==> src/rtl/rr_arbiter8.sv <==
// Eight-way round-robin arbiter with registered one-hot grant, held until ack.
// Define RR_ARB_PARK_EN to re-grant a still-requesting holder on ack instead of rotating.
module rr_arbiter8 (
    input  logic       clk,
    input  logic       rst,
    input  logic [7:0] req,
    input  logic       ack,
    output logic [7:0] gnt,
    output logic       gnt_valid,
    output logic [2:0] gnt_idx
);

    typedef enum logic {
        IDLE  = 1'b0,
        GRANT = 1'b1
    } state_t;

    state_t     state_q, state_d;
    logic [2:0] ptr_q, ptr_d;
    logic [7:0] gnt_q, gnt_d;
    logic       gnt_valid_q, gnt_valid_d;
    logic [2:0] gnt_idx_q, gnt_idx_d;

    logic [2:0] next_base;
    logic       hit_ptr, hit_next;
    logic [2:0] idx_ptr, idx_next;
    logic [7:0] onehot_ptr, onehot_next;

    // First set bit of r at or above base, wrapping 7->0; lowest offset wins.
    function automatic logic [3:0] pick_first(input logic [7:0] r, input logic [2:0] base);
        logic [3:0] res;
        logic [2:0] idx;
        res = 4'b0000;
        for (int k = 7; k >= 0; k--) begin
            idx = base + 3'(k);
            if (r[idx]) res = {1'b1, idx};
        end
        return res;
    endfunction

    assign next_base = gnt_idx_q + 3'd1;
    assign {hit_ptr, idx_ptr}   = pick_first(req, ptr_q);
    assign {hit_next, idx_next} = pick_first(req, next_base);

    generate
        for (genvar gi = 0; gi < 8; gi++) begin : g_decode
            assign onehot_ptr[gi]  = (idx_ptr == 3'(gi));
            assign onehot_next[gi] = (idx_next == 3'(gi));
        end
    endgenerate

    always_comb begin
        state_d     = state_q;
        ptr_d       = ptr_q;
        gnt_d       = gnt_q;
        gnt_valid_d = gnt_valid_q;
        gnt_idx_d   = gnt_idx_q;
        case (state_q)
            IDLE: begin
                if (hit_ptr) begin
                    state_d     = GRANT;
                    gnt_d       = onehot_ptr;
                    gnt_valid_d = 1'b1;
                    gnt_idx_d   = idx_ptr;
                end
            end
            GRANT: begin
                if (ack) begin
`ifdef RR_ARB_PARK_EN
                    if (!req[gnt_idx_q]) begin
                        ptr_d = next_base;
                        if (hit_next) begin
                            gnt_d     = onehot_next;
                            gnt_idx_d = idx_next;
                        end else begin
                            state_d     = IDLE;
                            gnt_d       = 8'h00;
                            gnt_valid_d = 1'b0;
                        end
                    end
`else
                    ptr_d = next_base;
                    if (hit_next) begin
                        gnt_d     = onehot_next;
                        gnt_idx_d = idx_next;
                    end else begin
                        state_d     = IDLE;
                        gnt_d       = 8'h00;
                        gnt_valid_d = 1'b0;
                    end
`endif
                end
            end
            default: begin
                state_d     = IDLE;
                gnt_d       = 8'h00;
                gnt_valid_d = 1'b0;
            end
        endcase
    end

    always_ff @(posedge clk or posedge rst) begin
        if (rst) begin
            state_q     <= IDLE;
            ptr_q       <= 3'd0;
            gnt_q       <= 8'h00;
            gnt_valid_q <= 1'b0;
            gnt_idx_q   <= 3'd0;
        end else begin
            state_q     <= state_d;
            ptr_q       <= ptr_d;
            gnt_q       <= gnt_d;
            gnt_valid_q <= gnt_valid_d;
            gnt_idx_q   <= gnt_idx_d;
        end
    end

    assign gnt       = gnt_q;
    assign gnt_valid = gnt_valid_q;
    assign gnt_idx   = gnt_idx_q;

endmodule
==> config.mk <==
export PLATFORM = ihp-sg13g2
export DESIGN_NAME = rr_arbiter8
export DESIGN_NICKNAME = d
export VERILOG_FILES = /design/src/rtl/rr_arbiter8.sv
export SDC_FILE = /design/constraint.sdc
export NUM_CORES = 1
export LEC_CHECK = 0
export BUFFER_PORTS_ARGS = -buffer_cell sg13g2_buf_1
export CORE_MARGIN = 22
export CORE_UTILIZATION = 45
export CTS_BUF_LIST = sg13g2_buf_4 sg13g2_buf_8
export CTS_CLUSTER_DIAMETER = 50
export DETAILED_ROUTE_END_ITERATION = 7
export GPL_TIMING_DRIVEN = 0
export PLACE_DENSITY_LB_ADDON = 0.1
export SLEW_MARGIN = 20
export SYNTH_ARGS = -nofsm -noshare
export SYNTH_HDL_FRONTEND = slang
export SYNTH_SLANG_ARGS = --single-unit
==> constraint.sdc <==
create_clock -name clk -period 3.9 [get_ports clk]
set_clock_uncertainty 0.1 [all_clocks]
set_input_delay 0.78 -clock clk [delete_from_list [all_inputs] [get_ports clk]]
set_output_delay 0.78 -clock clk [all_outputs]
set_load 0.03 [all_outputs]
Word-level counts from Yosys, hierarchy flattened:

Cells that the tools add are included.

* input port bits: 11
* output and inout bits: 12
* logic and storage cells: 125
* flip-flop bits (word level): 16

* reduce and logical (&&, ||, !) cells: 6
* muxes and demuxes: 64
* bitwise logic cells: 1
* magnitude comparators: 16
* add/subtract/negate cells: 15
* equal/unequal tests: 18

Operators with widths (number)
* $lt A3 B4 Y1 const B: 16
* $mux W4: 16
* $bmux W1 S3: 16
* $add A3 B3 Y3 const B: 8
* $eq A3 B3 Y1 const B: 8
* $mux W8: 3
* $mux W1: 22
* $pmux W8 S2: 1
* $add A3 B2 Y3 const B: 4
* $eq A3 B2 Y1 const B: 4
* $add A3 B1 Y3 const B: 3
* $mux W3: 3
* $eq A3 B1 Y1 const B: 2
* $logic_not A3 Y1: 2
* $ne A2 B2 Y1 const B: 3
* $pmux W3 S2: 1
* $reduce_and A3 Y1: 2
* $pmux W1 S2: 2
* $reduce_and A2 Y1: 2
* $ne A2 B1 Y1 const B: 1
* $not A1 Y1: 1

Logic depth before layout (Yosys ltp):

Gate-level depths: netlist of the first run.

* depth after elaboration: 16
* gate-level depth with buffers: 12
* mapped depth without buffers: 8

Least setup slack after synthesis of the first run:

No wires, ideal clock.

* path type: input to register
* from: input port req[0]
* to: register gnt_q[0] (netlist: gnt[0])
* cell stages on the path: 10
* arrival time: 1.972 ns
* data required time: 3.680 ns
* path slack: 1.708 ns
* path buffers: 2
* setup time: 0.120 ns
* cells stage by stage: buf_8 buf_4 mux4_1 mux2_2 and2_1 a221oi_1 a221oi_1 a21o_2 or4_1 nand3_1

* word-level cells in the longest chain between the ends: 14
* elaborated cells between the ends (all ways): 56
* classes of those cells: eq/ne: 1; mux: 52; reduce/logical: 3

Ends and longest elaborated chain
* start: declaration: line 6 `input logic [7:0] req,`
* $bmux W1 S3: line 36 `if (r[idx]) res = {1'b1, idx};`
* $mux W1 (not written as such): line 36
* $mux W4 (8 in a row): line 36
* $logic_not A3 Y1: line 48 `assign onehot_next[gi] = (idx_next == 3'(gi));`
* $mux W8: line 83 `if (hit_next) begin`
* $mux W8: line 68 `if (ack) begin`
* $pmux W8 S2: line 58 `case (state_q)`
* end signal: assignment: line 112 `gnt_q <= gnt_d;`
* end: declaration: line 20 `logic [7:0] gnt_q, gnt_d;`

Parallel ways exist; a longest one is shown, timed or not. The select of a mux whose other input is x is not followed.
A chain may end at the register's enable or synchronous reset.

Worst setup path after layout of the first run:

* from: input port req[1]
* to: register gnt_idx_q[1] (netlist: gnt_idx[1])

* word-level cells in the longest chain between the ends: 13
* elaborated cells between the ends (all ways): 55
* classes of those cells: eq/ne: 2; mux: 52; reduce/logical: 1

Ends and longest elaborated chain
* $bmux W1 S3: line 36
* $mux W1 (not written as such): line 36
* $mux W4 (8 in a row): line 36
* $mux W3: line 83
* $mux W3: line 68
* $pmux W3 S2: line 58
* end signal: assignment: line 114 `gnt_idx_q <= gnt_idx_d;`
* end: declaration: line 22 `logic [2:0] gnt_idx_q, gnt_idx_d;`

Parallel ways exist; a longest one is shown, timed or not. The select of a mux whose other input is x is not followed.

==> impl_metrics.json, run 1 <==
{
  "r2r_cells": 14,
  "utilization_pct": 50.8,
  "slew_violations": 0,
  "worst_pin_slew_ns": 0.321,
  "cts_tree": "built",
  "clock.fmax_mhz": 371,
  "grt_overflow": 0,
  "synth_common_cells": "o21ai_1, nand3_1, nand2_1, nor2_1, mux4_1",
  "crit_path_end_kind": "flip-flop",
  "worstSetupStartpointType": "input pin",
  "swShare_pct": 43.7,
  "rsz0062_at_grt": "no",
  "dieArea_um2": 23500,
  "cts_setup_buffers": 0,
  "setup_viol": 0,
  "powerDensity_nw_per_um2": 364,
  "synth.most_common_cell": "o21ai_1",
  "pwr-share-seq_pct": 15.0,
  "globalplace.congestion": 0.494,
  "synth_top_area_cell": "mux4_1",
  "arrival_ns": 2.64,
  "grt_usage_pct": 7.23,
  "holdPathStages": 2,
  "clkPwrFrac_pct": 3.9,
  "io_buffers": 19,
  "slew_headroom_pct": 87.2,
  "critPathMaxFanout": 8,
  "syn_nets": 381,
  "io_pins": 23,
  "cts_resized": 0,
  "dp_hpwl_um": 10400,
  "synthTopCellsByArea": "mux4_1, dfrbpq_1, mux2_1",
  "drc": 0,
  "p_int_mw": 1.20,
  "synth.ff_latch_count": 16,
  "ctsLongestPathBuffers": 2,
  "place_area_um2": 5780,
  "clock_latency_ns": 0.18,
  "areaGrowthSynthToFinish_pct": 9.05,
  "post_drt_wl_per_cell_um": 29.1,
  "yosys_warnings": 1,
  "grt_pass1_vias": 3109,
  "synth_seq_area_share_pct": 14.6,
  "vias_per_cell": 7.04,
  "initial_utilization_pct": 46.6,
  "nWellTaps": 0,
  "cts_inserted_buffers": 5,
  "p_total_mw": 2.13,
  "cts.reportedPaths.clkPinSlew_ns": 0.03,
  "tns_ns": 0,
  "synthesis.area_um2": 5370,
  "num_vias": 3041,
  "first_iter_violations": 224,
  "drt_wl_total_um": 12600,
  "grt_pass1_wl_um": 19900,
  "diodes": 0,
  "peakVddDrop_uv": 4280,
  "drtAntennaViolNets": 0,
  "final_nets": 445,
  "synth_cells": 370,
  "layout_min_cycle_time_ns": 2.70,
  "finalCritPeriodShare_pct": 69.2,
  "drv_fanout": 0,
  "drv_cap": 0,
  "grt_max_degree": 9,
  "cp_data_required_time_ns": 3.85,
  "fp.dieW_um": 153,
  "cts_root_buffer": "buf_4",
  "die_y_um": 153,
  "rows": 28,
  "cts.sinks": 16,
  "cts-hold-fix-buffers": 0,
  "outcome": "finished clean",
  "core_um2": 11500,
  "yosysTopAreaCellShare_pct": 16.3,
  "p_switching_mw": 0.932,
  "dr.pass1.iters": 4,
  "hold_class": "reg2reg",
  "htree_levels": 2,
  "synth_cell_type_count": 36,
  "power_frac_comb_pct": 81.1,
  "hold_viol": 0,
  "antenna_found_initial": 0,
  "finalInstanceArea_um2": 5860,
  "synthFlopType": "dfrbpq_1",
  "layout-drive-gt1-share_pct": 14.1,
  "leakagePower_nw": 389,
  "crit_type": "in2reg",
  "syn_avg_cell_area_um2": 14.5
}
state kept, by name, summed over array words and instances, names as in the netlist:
signal / cells
gnt: 8
gnt_idx: 3
gnt_valid: 1
ptr_q: 3
state_q: 1
layout by cell type (no fill, tap or decap), types with 2 or more instances in the layout:
master    count
buf_1        59
o21ai_1      28
nand3_1      25
nor2_1       24
nand2_1      24
mux4_1       23
mux2_1       21
a21oi_1      19
buf_2        17
inv_1        16
dfrbpq_1     16
buf_8        15
nor3_1       15
buf_4        14
nand2b_1     14
and2_1       13
or2_1        13
a22oi_1      12
nor2b_1      11
a221oi_1     11
mux2_2        6
nand3b_1      5
a21o_1        5
or4_1         4
buf_16        3
or3_1         3
nand4_1       3
and3_1        3
xnor2_1       2
nor3_2        2
logic make-up (layout without fill, tap and decap cells):
| kind of cell | after synthesis | count (layout) | share of synthesized area, % |
|---|---|---|---|
| AND/OR/NAND/NOR | 161 | 161 | 27.4 |
| AO/OA/AOI/OAI | 77 | 77 | 15.1 |
| buffers and inverters | 63 | 125 | 16.5 |
| multiplexers | 50 | 50 | 25.6 |
| flip-flops | 16 | 16 | 14.6 |
| XOR/XNOR | 3 | 3 | 0.811 |
through the flow:
stage / setup slack [ns] / hold slack, ns / std cells
final: 1.20 / 0.197 / 432
after global routing: 1.04 / 0.210 / 432
after CTS: 1.22 / 0.205 / 432
after detailed placement: 1.06 / 0.194 / 427
after global placement: 1.45 / 0.179 / 389
after floorplan: 1.71 / 0.245 / 370
per-layer routing:
layer,GRT usage (%),vias up,wire [µm]
Metal4,0,0,430
Metal1,-,1498,-
Metal3,11.6,77,5700
Metal2,18.0,1466,6430
Metal5,0,-,0
final timing paths:
| check | startpoint | end | slack [ns] |
|---|---|---|---|
| max in group asynchronous | rst | gnt_idx[2] | 2.72 |
| min | gnt_valid | gnt_valid | 0.20 |
| min in group asynchronous | rst | gnt[6] | 0.96 |
| max | req[1] | gnt_idx[1] | 1.20 |
| min reg2reg | gnt_valid | gnt_valid | 0.20 |
| max reg2reg | ptr_q[0] | gnt[0] | 1.55 |
power by group through the flow:
stage / logic [mW] / clock network (mW) / registers [mW]
2_1_floorplan: 1.32 / 0 / 0.349
3_3_place_gp: 1.64 / 0 / 0.322
3_5_place_dp: 1.71 / 0 / 0.323
4_1_cts: 1.71 / 0.0848 / 0.321
5_1_grt: 1.86 / 0.0953 / 0.324
6_report: 1.73 / 0.0824 / 0.319
critical path, cell delays in order:
cell	delay (ns)
buf_1	0.08
buf_8	0.08
buf_1	0.16
buf_4	0.15
buf_1	0.18
mux4_1	0.21
nand2b_1	0.07
o21ai_1	0.12
a221oi_1	0.12
a221oi_1	0.25
a21oi_2	0.18
mux2_1	0.16
o21ai_1	0.10
layout make-up:
type	instances	area [µm²]
fillers	699	5680
inverters	17	94.3
flip-flops and latches	16	784
clock buffers	5	72.6
repair buffers	57	414
multi-input cells	291	3700
plain buffers	46	789
Note: power is estimated with default switching activity, not from simulation.
==> inputs of run 2 (changes only) <==
- ABC_AREA: not set -> 1
- clock period: 3.9 -> 2.44 ns (I/O delays scaled with it)
==> impl_metrics.json, run 2 <==
{
  "outcome": "finished clean",
  "wl_metal2_um": 4140,
  "cts.reportedPaths.clkPinSlew_ns": 0.04,
  "die_y_um": 136,
  "drtAntennaViolNets": 0,
  "vias_per_cell": 5.55,
  "initial_utilization_pct": 46.0,
  "ctsLongestPathBuffers": 2,
  "clock_latency_ns": 0.18,
  "utilization_pct": 49.5,
  "synth_cells": 398,
  "dieArea_um2": 18600,
  "io_pins": 23,
  "clock.fmax_mhz": 464,
  "hold_viol": 0,
  "drv_cap": 0,
  "layout-drive-gt1-share_pct": 5.99,
  "io_buffers": 22,
  "critPathBufInv": 5,
  "cpMostUsedCell": "nand2_1",
  "rows": 24,
  "dp_hpwl_um": 6740,
  "layout_common_cells": "nand2_1, nor2_1, inv_1",
  "r2r_end": "gnt[3]",
  "fp.dieW_um": 136,
  "dr.pass1.iters": 4,
  "cp_data_required_time_ns": 2.40,
  "critPathMaxFanout": 8,
  "final_nets": 447,
  "synth_top_area_cell": "nand2_1",
  "layout_commonest_cell": "nand2_1",
  "holdPathStages": 2,
  "grt_pass1_vias": 2354,
  "drt_wl_total_um": 7860,
  "core_um2": 8360,
  "globalplace.congestion": 0.498,
  "slew_headroom_pct": 87.2,
  "yosysTopAreaCellShare_pct": 26.6,
  "setup_viol": 0,
  "areaGrowthSynthToFinish_pct": 7.74,
  "min_from": "gnt_valid",
  "post_drt_wl_per_cell_um": 18.1,
  "synthesis.area_um2": 3840,
  "cts_inserted_buffers": 5,
  "fillers": 550,
  "cts_setup_buffers": 0,
  "hold_class": "reg2reg",
  "synthFlopType": "dfrbpq_1",
  "htree_levels": 2,
  "synthTopCellsByArea": "nand2_1, dfrbpq_1, nor2_1",
  "critPathSlowestCell": "xor2_1",
  "path_cells": "buf_4 -> buf_1 -> xor2_1 -> nand2_1 -> nand2_1 -> inv_1 -> nor4_1 -> nand2_1 -> nand2_1 -> nand2_1 -> buf_1 -> buf_1 -> nand2_1 -> nor2_1 -> nor2b_1",
  "finalCritPeriodShare_pct": 88.3,
  "grt_overflow": 0,
  "cts_resized": 0,
  "first_iter_violations": 78,
  "finalInstanceArea_um2": 4140,
  "cts_tree": "built",
  "drc": 0,
  "antenna_found_initial": 0,
  "worstReg2RegStart": "gnt_idx[1]",
  "grt_pass1_wl_um": 12900,
  "max_stage_delay_ns": 0.26,
  "synth_cell_type_count": 23,
  "worst_pin_slew_ns": 0.321,
  "synth.most_common_cell": "nand2_1",
  "worstSetupStartpointType": "flip-flop",
  "slew_violations": 0,
  "syn_avg_cell_area_um2": 9.66,
  "tns_ns": 0,
  "cts.sinks": 16,
  "arrival_ns": 2.11,
  "wl_metal4_um": 167,
  "largest_reg_flops": 8,
  "num_vias": 2407,
  "rsz0062_at_grt": "no",
  "synth.ff_latch_count": 16,
  "syn_nets": 409,
  "r2r_cells": 15,
  "layout_min_cycle_time_ns": 2.15,
  "metal3_wirelength_um": 3550,
  "drv_fanout": 0,
  "place_area_um2": 4070,
  "cp_top_family": "simple AND/OR/NAND/NOR gates",
  "synth_common_cells": "nand2_1, nor2_1, inv_1, nand3_1, a21oi_1",
  "crit_type": "reg2reg",
  "r2r_setup_slack_ns": 0.29,
  "grt_usage_pct": 6.03,
  "crit_path_end_kind": "flip-flop",
  "grt_max_degree": 9,
  "diodes": 0,
  "cts-hold-fix-buffers": 0,
  "worstHoldEndpoint": "gnt_valid",
  "synth_seq_area_share_pct": 20.4,
  "cts_root_buffer": "buf_4",
  "yosys_warnings": 1,
  "nWellTaps": 0
}
run 2: cell count changes after synthesis, sizes merged, moves of 11 or more:
cell / before / now
o21ai: 28 / 14
mux4: 23 / 0
inv: 17 / 48
mux2: 27 / 0
nor3: 17 / 4
a221oi: 11 / 0
a22oi: 12 / 0
nor2: 24 / 68
or2: 13 / 0
buf: 46 / 9
and2: 13 / 0
nand2: 24 / 147
nand3: 25 / 36
run 2: logic make-up after synthesis:
logic type                count (synthesis)  synth area share (%)
xor gates and xnor gates                  9                  3.40
and+or+nand+nor                         281                  57.6
DFF                                      16                  20.4
AOI/OAI and AO/OA                        35                  8.26
buffers and inverters                    57                  10.4
run 2: metal layers:
layer / global-route usage [%] / vias to the layer above / part of all wire [%]
Metal1: - / 1313 / -
Metal2: 15.0 / 1058 / 53
Metal5: 0 / - / 0
Metal3: 9.75 / 36 / 45
Metal4: 0 / 0 / 2.1
run 2: layout make-up:
type                            count  area [µm²]  area share (%)
Inverter                           48         265            6.40
Sequential cell                    16         784            18.9
Multi-Input combinational cell    325        2660            64.2
Buffer                              9         134            3.24
Timing Repair Buffer               31         225            5.43
Clock buffer                        5        72.6            1.75
run 2: worst register-to-register path, delay by kind of cell (launching register included):
family,cells,stage delay (ns)
AND/OR/NAND/NOR,9,0.90
XOR/XNOR,1,0.26
buffers and inverters,5,0.58
flip-flops,1,0.20
run 2: how the worst max path moves through the flow:
stage / from / to / slack (ns) / cells after the start
2_1_floorplan: req[2] / gnt[6] / 0.72 / 20
3_3_place_gp: req[5] / gnt[0] / 0.40 / 19
3_5_place_dp: gnt_idx[1] / gnt[3] / 0.29 / 15
4_1_cts: gnt_idx[1] / gnt[3] / 0.26 / 15
5_1_grt: gnt_idx[1] / gnt[0] / 0.07 / 20
6_report: gnt_idx[1] / gnt[3] / 0.29 / 15
run 2: stage by stage:
| stage | setup slack, ns | std cells | hold WS (ns) |
|---|---|---|---|
| floorplan | 0.719 | 398 | 0.240 |
| global route | 0.0673 | 434 | 0.219 |
| finish | 0.286 | 434 | 0.205 |
| detailed placement | 0.294 | 429 | 0.189 |
| global placement | 0.396 | 420 | 0.186 |
| CTS | 0.260 | 434 | 0.205 |
Power of run 2 is left out: the tool's default activity adds up to more than one toggle a clock period on the data nets, which glitch-free logic cannot reach.
==> inputs of run 3 (changes only) <==
==> constraint.sdc (replaced) <==
create_clock -name clk -period 2.2 [get_ports clk]
set_clock_uncertainty 0.1 [all_clocks]
set_input_delay 0.44 -clock clk [delete_from_list [all_inputs] [get_ports clk]]
set_output_delay 0.44 -clock clk [all_outputs]
set_load 0.1 [all_outputs]
==> impl_metrics.json, run 3 (synthesized netlist as in run 2, its figures left out) <==
{
  "layout_min_cycle_time_ns": 2.01,
  "num_vias": 2409,
  "first_iter_violations": 94,
  "slew_headroom_pct": 83.0,
  "grt_max_degree": 9,
  "clock_latency_ns": 0.18,
  "layout_commonest_cell": "nand2_1",
  "dieArea_um2": 18600,
  "setup_viol": 0,
  "multiInputGateArea_um2": 2670,
  "critPathSlowestCell": "xor2_1",
  "hold_class": "reg2reg",
  "grt_overflow": 0,
  "htree_levels": 2,
  "drtAntennaViolNets": 0,
  "cp_data_required_time_ns": 2.16,
  "dr.pass1.iters": 4,
  "cts_inserted_buffers": 5,
  "final_nets": 451,
  "cts_root_buffer": "buf_4",
  "tns_ns": 0,
  "outcome": "finished clean",
  "drt_wl_total_um": 7930,
  "initial_utilization_pct": 46.0,
  "slew_violations": 0,
  "worst_pin_slew_ns": 0.427,
  "critPathMaxFanout": 8,
  "max_stage_delay_ns": 0.22,
  "fp.dieW_um": 136,
  "vias_per_cell": 5.50,
  "die_y_um": 136,
  "path_cells": "buf_4 -> buf_4 -> xor2_1 -> nand2_1 -> nand2_1 -> inv_1 -> nor4_1 -> nand2_2 -> nand2_1 -> nand2_1 -> buf_1 -> buf_1 -> nand2_1 -> nor2_1 -> nor2b_1",
  "grt_usage_pct": 6.03,
  "grt_pass1_wl_um": 12900,
  "crit_path_end_kind": "flip-flop",
  "drv_cap": 0,
  "core_um2": 8360,
  "io_buffers": 22,
  "grt_pass1_vias": 2354,
  "post_drt_wl_per_cell_um": 18.1,
  "drc": 0,
  "finalCritPeriodShare_pct": 91.3,
  "finalNonFillerCells": 438,
  "globalplace.congestion": 0.498,
  "cts.sinks": 16,
  "cts-hold-fix-buffers": 0,
  "cp_top_family": "simple AND/OR/NAND/NOR gates",
  "placed_cells": 429,
  "areaGrowthSynthToFinish_pct": 9.35,
  "antenna_found_initial": 0,
  "fillers": 552,
  "diodes": 0,
  "r2r_setup_slack_ns": 0.19,
  "rows": 24,
  "layout_common_cells": "nand2_1, nor2_1, inv_1",
  "rsz0062_at_grt": "yes",
  "seq_area_um2": 784,
  "crit_type": "reg2reg",
  "cpMostUsedCell": "nand2_1",
  "worstSetupStartpointType": "flip-flop",
  "dp_hpwl_um": 6740,
  "largest_reg_flops": 8,
  "drv_fanout": 0,
  "ctsLongestPathBuffers": 2,
  "cts_tree": "built",
  "hold_viol": 0,
  "arrival_ns": 1.96,
  "clock.fmax_mhz": 498,
  "critPathBufInv": 5,
  "io_pins": 23,
  "cts.reportedPaths.clkPinSlew_ns": 0.04,
  "nWellTaps": 0,
  "layout-drive-gt1-share_pct": 7.53
}
-- run 3: cell types whose count changed in the layout (fill, tap and decap cells not counted), sizes merged --
| cell | before | now |
|---|---|---|
| buf | 45 | 49 |
-- run 3: tightest hold or removal path: stages, from the launching register on --
cell and delay, ns:
dfrbpq_1 0.18, o21ai_1 0.04, nand2_1 0.05
-- run 3: per-layer routing --
metal,up-vias,routed length (µm),GRT usage (%)
Metal4,0,196,0
Metal5,-,0,0
Metal3,37,3570,9.75
Metal1,1324,-,-
Metal2,1048,4170,15.0
-- run 3: path summary, 6_finish.rpt --
kind	start	endpoint	depth (start not counted)
max	gnt_idx[1]	gnt[3]	15
min	gnt_valid	gnt_valid	2
max reg2reg	gnt_idx[1]	gnt[3]	15
min reg2reg	gnt_valid	gnt_valid	2
max in group asynchronous	rst	gnt[6]	4
min in group asynchronous	rst	gnt[7]	2
-- run 3: final cells by class --
cell class,count,area share [%]
multi-input combinational,325,63.5
sequential,16,18.7
timing repair buffer,35,6.61
inverter,48,6.35
buffer,9,3.20
clock buffer,5,1.73
-- run 3: through the flow --
| stage | hold slack [ns] | instance area [µm²] | worst slack [ns] | utilization, % |
|---|---|---|---|---|
| floorplan | 0.240 | 3840 | 0.201 | - |
| global placement | 0.186 | 4000 | 0.204 | 47.9 |
| detailed placement | 0.189 | 4070 | 0.0538 | 48.7 |
| CTS | 0.205 | 4140 | 0.0199 | 49.5 |
| global route | 0.219 | 4200 | -0.0132 | 50.3 |
| finish | 0.205 | 4200 | 0.192 | 50.3 |
-- run 3: timing repair --
| item | CTS | global route |
|---|---|---|
| setup buffers | 0 | 4 |
| endpoints found under the setup margin | 0 | 11 |
| gates resized for setup | 0 | 10 |
Power of run 3 is left out for the same reason.
